### config.mk
export PLATFORM = ihp-sg13g2
export DESIGN_NAME = fp_addsub_arbiter
export DESIGN_NICKNAME = d
export VERILOG_FILES = /design/src/rtl/fp_addsub_arbiter.sv
export SDC_FILE = /design/constraint.sdc
export NUM_CORES = 1
export LEC_CHECK = 0
export BUFFER_PORTS_ARGS = -buffer_cell sg13g2_buf_2
export CAP_MARGIN = 10
export CORE_MARGIN = 18
export CORE_UTILIZATION = 35
export DETAILED_ROUTE_END_ITERATION = 7
export GPL_ROUTABILITY_DRIVEN = 0
export PLACE_DENSITY = 0.68
export RECOVER_POWER = 50
export SYNTH_ARGS = -nofsm -noshare
export SYNTH_HDL_FRONTEND = slang
export SYNTH_SLANG_ARGS = --single-unit
### constraint.sdc
create_clock -name clk -period 1.4 [get_ports clk]
set_input_delay 0.07 -clock clk [delete_from_list [all_inputs] [get_ports clk]]
set_output_delay 0.07 -clock clk [all_outputs]
set_load 0.02 [all_outputs]
### src/rtl/fp_addsub_arbiter.sv
// Round-robin sharing of one fp_addsub pipeline among NUM_REQ requesters, with a
// latency-matched requester-ID tag pipe and per-requester in-flight limits.
`ifndef FP_ADD_LATENCY
`define FP_ADD_LATENCY 4
`endif

module fp_addsub_arbiter #(
  parameter int NUM_REQ    = 4,
  parameter int DATA_WIDTH = 32,
  parameter int LATENCY    = `FP_ADD_LATENCY,
  parameter int MAX_OUT    = 4,
  parameter int ID_W       = $clog2(NUM_REQ)
) (
  input  logic                          clk,
  input  logic                          rst,
  input  logic [NUM_REQ-1:0]            req_valid,
  input  logic [NUM_REQ-1:0]            req_sub,
  input  logic [NUM_REQ*DATA_WIDTH-1:0] req_op0,
  input  logic [NUM_REQ*DATA_WIDTH-1:0] req_op1,
  output logic [NUM_REQ-1:0]            req_ready,
  output logic                          fpu_enable,
  output logic [DATA_WIDTH-1:0]         fpu_op0,
  output logic [DATA_WIDTH-1:0]         fpu_op1,
  input  logic [DATA_WIDTH-1:0]         fpu_res,
  output logic                          rsp_valid,
  output logic [ID_W-1:0]               rsp_id,
  output logic [DATA_WIDTH-1:0]         rsp_data,
  output logic                          busy
);

  localparam int              CNT_W    = $clog2(MAX_OUT + 1);
  localparam logic [CNT_W-1:0] MAX_CNT  = CNT_W'(MAX_OUT);
  localparam logic [ID_W-1:0]  LAST_RST = ID_W'(NUM_REQ - 1);

  logic [ID_W-1:0]       last_r;
  logic [CNT_W-1:0]      out_cnt_r [NUM_REQ];
  logic [NUM_REQ-1:0]    elig_s;
  logic                  grant_vld_s;
  logic [ID_W-1:0]       grant_id_s;
  logic [DATA_WIDTH-1:0] sel_op0_s;
  logic [DATA_WIDTH-1:0] sel_op1_s;
  logic                  sel_sub_s;

  logic                  fpu_enable_r;
  logic [DATA_WIDTH-1:0] fpu_op0_r;
  logic [DATA_WIDTH-1:0] fpu_op1_r;
  logic [ID_W-1:0]       issue_id_r;

  logic [LATENCY-1:0]    tag_vld_r;
  logic [ID_W-1:0]       tag_id_r [LATENCY];

  logic                  rsp_valid_r;
  logic [ID_W-1:0]       rsp_id_r;
  logic [DATA_WIDTH-1:0] rsp_data_r;

  function automatic logic [ID_W-1:0] rr_index(input logic [ID_W-1:0] base, input int offset);
    int sum;
    sum = (int'(base) + offset) % NUM_REQ;
    return ID_W'(sum);
  endfunction

  // Eligibility: pending request with room for another in-flight op; nothing wins during reset.
  always_comb begin
    elig_s = '0;
    for (int i = 0; i < NUM_REQ; i++) begin
      if (!rst && req_valid[i] && (out_cnt_r[i] < MAX_CNT)) begin
        elig_s[i] = 1'b1;
      end else begin
        elig_s[i] = 1'b0;
      end
    end
  end

  // Round-robin search starting just after the last granted requester.
  always_comb begin
    grant_vld_s = 1'b0;
    grant_id_s  = '0;
    for (int k = 1; k <= NUM_REQ; k++) begin
      if (!grant_vld_s && elig_s[rr_index(last_r, k)]) begin
        grant_vld_s = 1'b1;
        grant_id_s  = rr_index(last_r, k);
      end else begin
        grant_vld_s = grant_vld_s;
      end
    end
  end

  // One-hot grant vector.
  always_comb begin
    req_ready = '0;
    if (grant_vld_s) begin
      req_ready[grant_id_s] = 1'b1;
    end else begin
      req_ready = '0;
    end
  end

  // Operand select for the winner.
  always_comb begin
    sel_op0_s = req_op0[int'(grant_id_s)*DATA_WIDTH +: DATA_WIDTH];
    sel_op1_s = req_op1[int'(grant_id_s)*DATA_WIDTH +: DATA_WIDTH];
    sel_sub_s = req_sub[grant_id_s];
  end

  // Issue register; subtraction becomes addition by flipping the op1 sign, NaN/Inf included.
  always_ff @(posedge clk) begin
    if (rst) begin
      last_r       <= LAST_RST;
      fpu_enable_r <= 1'b0;
      fpu_op0_r    <= '0;
      fpu_op1_r    <= '0;
      issue_id_r   <= '0;
    end else if (grant_vld_s) begin
      last_r       <= grant_id_s;
      fpu_enable_r <= 1'b1;
      fpu_op0_r    <= sel_op0_s;
      fpu_op1_r    <= {sel_op1_s[DATA_WIDTH-1] ^ sel_sub_s, sel_op1_s[DATA_WIDTH-2:0]};
      issue_id_r   <= grant_id_s;
    end else begin
      fpu_enable_r <= 1'b0;
    end
  end

  // Free-running tag pipe aligned with the fp_addsub latency.
  always_ff @(posedge clk) begin
    if (rst) begin
      tag_vld_r <= '0;
      for (int i = 0; i < LATENCY; i++) begin
        tag_id_r[i] <= '0;
      end
    end else begin
      tag_vld_r[0] <= fpu_enable_r;
      tag_id_r[0]  <= issue_id_r;
      for (int i = 1; i < LATENCY; i++) begin
        tag_vld_r[i] <= tag_vld_r[i-1];
        tag_id_r[i]  <= tag_id_r[i-1];
      end
    end
  end

  // Response register: capture fpu_res only when the matching tag arrives.
  always_ff @(posedge clk) begin
    if (rst) begin
      rsp_valid_r <= 1'b0;
      rsp_id_r    <= '0;
      rsp_data_r  <= '0;
    end else if (tag_vld_r[LATENCY-1]) begin
      rsp_valid_r <= 1'b1;
      rsp_id_r    <= tag_id_r[LATENCY-1];
      rsp_data_r  <= fpu_res;
    end else begin
      rsp_valid_r <= 1'b0;
    end
  end

  // Per-requester outstanding counters: +1 on grant, -1 on its response, hold when both.
  always_ff @(posedge clk) begin
    if (rst) begin
      for (int i = 0; i < NUM_REQ; i++) begin
        out_cnt_r[i] <= '0;
      end
    end else begin
      for (int i = 0; i < NUM_REQ; i++) begin
        case ({grant_vld_s && (grant_id_s == ID_W'(i)), rsp_valid_r && (rsp_id_r == ID_W'(i))})
          2'b10:   out_cnt_r[i] <= out_cnt_r[i] + CNT_W'(1);
          2'b01:   out_cnt_r[i] <= out_cnt_r[i] - CNT_W'(1);
          default: out_cnt_r[i] <= out_cnt_r[i];
        endcase
      end
    end
  end

  // Busy whenever any requester has an operation counted.
  always_comb begin
    busy = 1'b0;
    for (int i = 0; i < NUM_REQ; i++) begin
      if (out_cnt_r[i] != '0) begin
        busy = 1'b1;
      end else begin
        busy = busy;
      end
    end
  end

  assign fpu_enable = fpu_enable_r;
  assign fpu_op0    = fpu_op0_r;
  assign fpu_op1    = fpu_op1_r;
  assign rsp_valid  = rsp_valid_r;
  assign rsp_id     = rsp_id_r;
  assign rsp_data   = rsp_data_r;

endmodule

[Word-level counts from Yosys, hierarchy flattened]
Memory sizes are Yosys's and may differ from the RTL's. A register that Yosys moved wholly into a read port is not among the register bits.
Index checks and enable logic that the tools add are counted.
Word-level totals
  register bits: 106
  bits in latches: 0
  RAM bits: 20
  ROM bits: 0
  bits of input ports: 298
  output and inout port bits: 105
  memories: 2
Operators by class
  $add $sub $neg: 12
  multipliers: 0
  divide/modulo/power cells: 0
  $lt $le $gt $ge: 10
  equal/unequal tests: 14
  shifts and indexed selects: 2
  mux-type cells: 86
  bitwise gates (word level): 17
  reductions and logical operators: 34
Memory list
  out_cnt_r: depth 4, width 3, rd ports 4, clocked after memory_dff 0, wr ports 4, RTL line 36  | logic [CNT_W-1:0] out_cnt_r [NUM_REQ];
  tag_id_r: depth 4, width 2, rd ports 4, clocked after memory_dff 1, wr ports 4, RTL line 50  | logic [ID_W-1:0] tag_id_r [LATENCY];
Operator list (count)
  $shiftx A128 B8 Y32: 2
  $mux W1: 59
  $mux W3: 12
  $logic_and A1 B1 Y1: 20
  $eq A2 B2 Y1 const B: 8
  $mux W2: 8
  $or A1 B1 Y1: 16
  $lt A2 B3 Y1 const B: 5
  $add A3 B1 Y3 const B: 4
  $eq A2 B1 Y1 const B: 6
  $lt A3 B3 Y1 const B: 4
  $reduce_bool A3 Y1: 4
  $sub A3 B1 Y3 const B: 4
  $bmux W1 S2: 5
  $reduce_or A2 Y1: 4
  $add A2 B1 Y2 const B: 2
  $add A2 B2 Y2 const B: 2
  $logic_not A1 Y1: 4
  $logic_not A2 Y1: 2
  $mux W4: 1
  $demux W1 S2: 1
  $ge A2 B1 Y1 const B: 1
  $xor A1 B1 Y1: 1

[Logic depth before layout (Yosys ltp)]
Gate-level depths: netlist of run 1.
  depth after elaboration: 25
  gate-level depth with buffers: 11

[Least setup slack after synthesis of run 1]
No wires, ideal clock.
  path kind: register to register
  from: memory out_cnt_r[2][2] (netlist bit)
  to: register fpu_op1_r[20] (netlist: fpu_op1[20])
  setup time: 0.138 ns
  arrival: 1.173 ns
  slack: 0.089 ns
  stages on the path, launching flop included: 12
  path buffers: 4
  cells stage by stage: dfrbpq_1 > nand2b_2 > buf_8 > nor4_2 > o21ai_1 > a22oi_1 > buf_4 > buf_16 > buf_16 > mux2_2 > nand2_2 > a221oi_1
RTL lines
  start, declared: RTL line 36
  end signal, assigned: RTL line 117  | fpu_op1_r <= {sel_op1_s[DATA_WIDTH-1] ^ sel_sub_s, sel_op1_s[DATA_WIDTH-2:0]};
  end, declared: RTL line 46  | logic [DATA_WIDTH-1:0] fpu_op1_r;

==> results of run 1 <==
area by class of cell:
| type | instances | area, um^2 | area share, % |
|---|---|---|---|
| clock buffer | 49 | 1504 | 6.118 |
| timing repair buffer | 797 | 9448 | 38.43 |
| multi-input combinational | 499 | 6056 | 24.63 |
| tie | 128 | 929.0 | 3.778 |
| inverter | 68 | 373.8 | 1.520 |
| sequential | 128 | 6276 | 25.53 |
worst max path at each step:
| stage | from | end | cells after the start |
|---|---|---|---|
| 2_1_floorplan | out_cnt_r[2][2]$_SDFFCE_PN0P_ | fpu_op1[20]$_SDFFE_PP0P_ | 11 |
| 3_3_place_gp | out_cnt_r[2][2]$_SDFFCE_PN0P_ | fpu_op1[10]$_SDFFE_PP0P_ | 9 |
| 3_5_place_dp | out_cnt_r[0][2]$_SDFFCE_PN0P_ | fpu_op0[11]$_SDFFE_PP0P_ | 10 |
| 4_1_cts | out_cnt_r[2][2]$_SDFFCE_PN0P_ | req_ready[0] | 8 |
| 5_1_grt | out_cnt_r[0][2]$_SDFFCE_PN0P_ | fpu_op0[1]$_SDFFE_PP0P_ | 11 |
| 6_report | out_cnt_r[0][2]$_SDFFCE_PN0P_ | fpu_op1[29]$_SDFFE_PP0P_ | 11 |
cell usage after synthesis, types with 6 or more instances:
master | n | area share (%)
dfrbpq_1 | 128 | 46
a221oi_1 | 127 | 14
nand2_1 | 72 | 3.8
inv_1 | 68 | 2.7
mux2_1 | 57 | 7.6
a21oi_1 | 45 | 3.0
nand2b_1 | 40 | 2.7
nand2_2 | 36 | 2.9
buf_1 | 35 | 1.9
nor2_1 | 18 | 0.96
buf_2 | 17 | 1.1
nor2b_1 | 17 | 1.1
buf_8 | 14 | 2.4
xnor2_1 | 11 | 1.2
o21ai_1 | 10 | 0.67
mux2_2 | 8 | 1.2
nand3_1 | 7 | 0.47
nand3b_1 | 6 | 0.56
state kept, by name, summed over array words and instances (netlist names):
signal and cells:
last_r 2, fpu_op1 32, fpu_enable 1, fpu_op0 32
tag_vld_r 4, rsp_valid 1, tag_id_r 8, rsp_id 2
issue_id_r 2, rsp_data 32, out_cnt_r 12
layer usage:
| metal | global-route usage (%) | routed length, um | up-vias |
|---|---|---|---|
| Metal1 | - | - | 4555 |
| Metal3 | 18.77 | 23040 | 720 |
| Metal4 | 1.607 | 5805 | 7 |
| Metal5 | 0 | 23 | - |
| Metal2 | 30.65 | 25960 | 4617 |
cell families after synthesis:
| group | after synthesis | synth area share, % |
|---|---|---|
| other | 1 | 0.05321 |
| AND/OR/NAND/NOR | 224 | 14.84 |
| multiplexers | 66 | 9.032 |
| flip-flops | 128 | 45.97 |
| buffers and inverters | 143 | 10.22 |
| AO/OA/AOI/OAI | 193 | 18.18 |
| XOR/XNOR | 16 | 1.703 |
what timing repair did:
action / in CTS / in global routing
resized for setup: 45 / 60
endpoints found under the hold margin: 95 / 0
pin swaps: 36 / 64
setup buffers: 17 / 42
hold buffers: 205 / 0
setup endpoints to repair: 59 / 76
critical path, cell delays in order, from the launching register on:
cell and delay [ps]:
dfrbpq_1 170, nand2b_2 120, buf_2 90, a21oi_2 80, buf_1 90, nand3_1 140, and2_2 150, buf_8 100
buf_16 80, buf_1 80, a221oi_1 180, a221oi_1 130
power breakdown:
| part | switching (W) | total (W) | internal, W |
|---|---|---|---|
| registers | 0.000120 | 0.00542 | 0.00530 |
| logic | 0.00119 | 0.00260 | 0.00141 |
| clock network | 0.00141 | 0.00479 | 0.00338 |
stage by stage:
| stage | utilization [%] | power [W] | setup WS [ps] | instance area (um^2) |
|---|---|---|---|---|
| 6_report | 64.81 | 0.01281 | -154.3 | 24590 |
| 5_1_grt | 64.81 | 0.01320 | -243.3 | 24590 |
| 2_1_floorplan | - | 0.006520 | 88.74 | 14560 |
| 4_1_cts | 63.23 | 0.01257 | -60.12 | 23990 |
| 3_5_place_dp | 49.16 | 0.007297 | -182.5 | 18650 |
| 3_3_place_gp | 49.14 | 0.007266 | -8.001 | 18640 |
==> flow_summary.json, run 1 <==
{
  "status": "finished with violations",
  "violations": "max-fanout violations, negative setup slack",
  "irDropWorstVdd_uv": 16620,
  "dr.first_iter.drc_count": 961,
  "worstReg2RegStart": "out_cnt_r[0][2]$_SDFFCE_PN0P_",
  "yosys_warnings": 1,
  "synth_seq_cells": 128,
  "cts_tree": "done",
  "worstMarginPinSlew_ps": 301.7,
  "whs_path_depth": 4,
  "worst_clock_skew_ps": 6.516,
  "hp-class": "input pin to flop",
  "vias_per_cell": 5.931,
  "gr-total-overflow": 0,
  "port-buffer-count": 402,
  "place_inst": 1364,
  "routed_wl_mm": 54.82,
  "grt_max_degree": 17,
  "netlist_area_um2": 13640,
  "cts_buffers": 49,
  "ys.flop_type": "dfrbpq_1",
  "leakagePower_nw": 1115,
  "r2r_setup_slack_ps": -150,
  "hold_path_end": "fpu_op0[20]$_SDFFE_PP0P_",
  "fmax_mhz": 643.4,
  "vias": 9899,
  "maxSlewViolCount": 0,
  "crit_fanout": 7,
  "power-per-cell-area_nw_per_um2": 520.8,
  "core_area_um2": 37940,
  "cap_violations": 0,
  "cts_sinks": 128,
  "layout_setup_ws_ps": -154.3,
  "slew_headroom_pct": 87.97,
  "end_kind": "flop",
  "diodes": 0,
  "final_nets": 1969,
  "initial_utilization_pct": 35.95,
  "hold_ws_ps": 15.38,
  "clk_pin_slew_ps": 30,
  "rows": 51,
  "root_buffer": "buf_8",
  "grt_pass1_vias": 9818,
  "die_area_um2": 54480,
  "fin_crit_sh_pct": 111.0,
  "wire_per_inst_um": 32.85,
  "r2r_cells": 11,
  "r2r_end": "fpu_op1[29]$_SDFFE_PP0P_",
  "critPathLaunchType": "flop",
  "io_pins": 403,
  "htreeDepth": 5,
  "final_cells": 1669,
  "hp-start": "req_op0[52]",
  "syn_avg_cell_area_um2": 17.69,
  "antenna_left": 0,
  "mostFrequentLayoutCells": "buf_2 (368), dlygate4sd3_1 (205), buf_1 (165)",
  "drv_fanout": 1,
  "taps": 0,
  "drc_errors": 0,
  "grt_pass1_wl_mm": 76.26,
  "hold_viol": 0,
  "ys_types": 39,
  "syn_to_final_growth_pct": 80.25,
  "synth-seq-area-share_pct": 45.97,
  "fp.dieH_um": 233.4,
  "die_x_um": 233.4,
  "fill_cells": 1675,
  "antenna_found_initial": 0,
  "finalSetupViolations": 69,
  "worstPathArrival_ps": 1780,
  "insertion_delay_ps": 370,
  "required_ps": 1620,
  "period_needed_ps": 1554,
  "fin_tns_setup_ps": -5135,
  "clockBufferDepth": 3,
  "synthCells": 771,
  "final_layout_size_suffix_gt1_share_pct": 33.13,
  "final_common_cell": "buf_2",
  "track_usage_pct": 12.39,
  "path_class": "flop to flop",
  "drtPass1Iterations": 5,
  "hpwl_mm": 34.87,
  "rsz0062_at_grt": "true"
}
(Power assumes the default switching activity.)
==> inputs of run 2 (changes only) <==
--- a/config.mk
+++ b/config.mk
@@ -16,3 +16,4 @@
 export SYNTH_ARGS = -nofsm -noshare
 export SYNTH_HDL_FRONTEND = slang
 export SYNTH_SLANG_ARGS = --single-unit
+export TNS_END_PERCENT = 10
==> run 2 against run 1 <==
  * The flow still finishes with violations (max-fanout violations, negative setup slack)
  * Combinational power decreased by 5%
  * Worst hold slack improved by 1.2 ps
  * Global-route usage shrank 0.097 points
  * Non-clock buffer count is 38 lower
  * Cell count fell by 2.3%
  * Clock skew is 0.85 ps higher
  * Register-to-register slack better by 30 ps
  * Sequential power is essentially flat
  * Maximum frequency rose by 1.7%
  * Critical path type unchanged
  * Largest cell class unchanged
  * Highest routed layer unchanged
==> flow_summary.json, run 2 (synthesis results as in run 1) <==
{
  "status": "finished with violations",
  "violations": "max-fanout violations, negative setup slack",
  "critPathLaunch": "out_cnt_r[2][2]$_SDFFCE_PN0P_",
  "slew_headroom_pct": 88.38,
  "grt_pass1_wl_mm": 75.93,
  "maxSlewViolCount": 0,
  "vias": 9533,
  "period_needed_ps": 1528,
  "grt_pass1_vias": 9816,
  "drtPass1Iterations": 5,
  "layout_setup_ws_ps": -128.4,
  "hp-class": "input pin to flop",
  "worstPathArrival_ps": 1730,
  "finalSetupViolations": 64,
  "diodes": 0,
  "fin_tns_setup_ps": -3081,
  "r2r_cells": 9,
  "irDropWorstVdd_uv": 9255,
  "final_common_cell": "buf_2",
  "crit_fanout": 7,
  "critical-path-max-stage-delay_ps": 170,
  "cp-endpoint": "fpu_op1[19]$_SDFFE_PP0P_",
  "cpMaxStageDelayCell": "dfrbpq_1",
  "drv_fanout": 1,
  "cts_buffers": 49,
  "rsz0062_at_grt": "true",
  "final_util_pct": 63.54,
  "critPathLaunchType": "flop",
  "antenna_found_initial": 0,
  "hold_viol": 0,
  "mostFrequentLayoutCells": "buf_2 (423), dlygate4sd3_1 (204), tiehi (128)",
  "gr-total-overflow": 0,
  "cap_violations": 0,
  "worst_clock_skew_ps": 7.370,
  "drc_errors": 0,
  "dr.first_iter.drc_count": 851,
  "die_x_um": 233.4,
  "r2r_setup_slack_ps": -130,
  "power-per-cell-area_nw_per_um2": 525.9,
  "routed_wl_mm": 52.81,
  "path_cells": "nand2b_2, nor4_2, o21ai_1, a22oi_1, buf_8, buf_4, mux2_1, nand2_2, a221oi_1",
  "track_usage_pct": 12.30,
  "wire_per_inst_um": 32.38,
  "leakagePower_nw": 1134,
  "syn_to_final_growth_pct": 76.72,
  "vias_per_cell": 5.845,
  "root_buffer": "buf_8",
  "end_kind": "flop",
  "htreeDepth": 5,
  "fp.dieH_um": 233.4,
  "worstMarginPinSlew_ps": 291.2,
  "antenna_left": 0,
  "fin_crit_sh_pct": 109.2,
  "post_dp_cell_area_um2": 18650,
  "final_nets": 1931,
  "insertion_delay_ps": 370,
  "worstReg2RegStart": "out_cnt_r[2][2]$_SDFFCE_PN0P_",
  "core_area_um2": 37940,
  "cts_sinks": 128,
  "path_class": "flop to flop",
  "final_layout_size_suffix_gt1_share_pct": 37.16,
  "hpwl_mm": 34.87,
  "stdcell_area_um2": 24110,
  "io_pins": 403,
  "grt_max_degree": 17,
  "r2r_end": "fpu_op1[19]$_SDFFE_PP0P_",
  "taps": 0,
  "die_area_um2": 54480,
  "clk_pin_slew_ps": 30,
  "cts_tree": "done",
  "rows": 51,
  "preCtsSetupSlack_ps": -182.5,
  "hold_ws_ps": 16.58,
  "fmax_mhz": 654.3,
  "initial_utilization_pct": 35.95,
  "clockBufferDepth": 3,
  "port-buffer-count": 402,
  "required_ps": 1600
}
## run 2: cell types whose count changed in the layout (fill, tap and decap cells not counted), sizes merged
cell,change
dlygate4sd3,-1
buf,-37
## run 2: how the worst min path moves through the flow
| stage | start | endpoint | cells past startpoint |
|---|---|---|---|
| finish | req_op0[52] | fpu_op0[20]$_SDFFE_PP0P_ | 4 |
| global route | req_op0[17] | fpu_op0[17]$_SDFFE_PP0P_ | 4 |
| CTS | req_op1[105] | fpu_op1[9]$_SDFFE_PP0P_ | 4 |
| detailed placement | tag_vld_r[0]$_SDFF_PP0_ | tag_vld_r[1]$_SDFF_PP0_ | 1 |
| global placement | fpu_res[0] | rsp_data[0]$_SDFFE_PP0P_ | 3 |
| floorplan | fpu_res[0] | rsp_data[0]$_SDFFE_PP0P_ | 2 |
## run 2: worst max-delay path, delay by kind of cell (launching register included)
family,cells,cell delay [ps]
muxes,1,140
buffers and inverters,2,280
DFF,1,170
AOI/OAI and AO/OA,3,420
and+or+nand+nor,3,360
## run 2: routing by layer
layer / vias up / track usage (%) / wire (um)
Metal1: 4481 / - / -
Metal2: 4491 / 30.45 / 25910
Metal3: 551 / 18.61 / 22410
Metal4: 10 / 1.567 / 4467
Metal5: - / 0 / 21
## run 2: layout make-up
type / instances / area (um^2)
Clock buffer: 49 / 1504
Sequential cell: 128 / 6276
Multi-Input combinational cell: 499 / 6076
Tie cell: 128 / 929.0
Fill cell: 1703 / 13830
Inverter: 68 / 372.0
Timing Repair Buffer: 759 / 8949
## run 2: timing repair
| item | 4_1_cts | 5_1_grt |
|---|---|---|
| gates resized for setup | 38 | 40 |
| hold buffers | 202 | 2 |
| hold endpoints to repair | 95 | 2 |
| endpoints found under the setup margin | 59 | 74 |
| setup buffers | 10 | 5 |
| pin swaps | 19 | 42 |
## run 2: stage by stage
stage / cells / total power [W]
floorplan: 898 / 0.006520
global placement: 1363 / 0.007266
detailed placement: 1364 / 0.007297
CTS: 1625 / 0.01253
global route: 1631 / 0.01308
finish: 1631 / 0.01268
## run 2: where the power goes
| part | internal, W | total, W | switching (W) |
|---|---|---|---|
| Sequential | 0.00530 | 0.00542 | 0.000120 |
| Combinational | 0.00134 | 0.00248 | 0.00113 |
| Clock | 0.00338 | 0.00478 | 0.00140 |
| Total | 0.0100 | 0.0127 | 0.00265 |
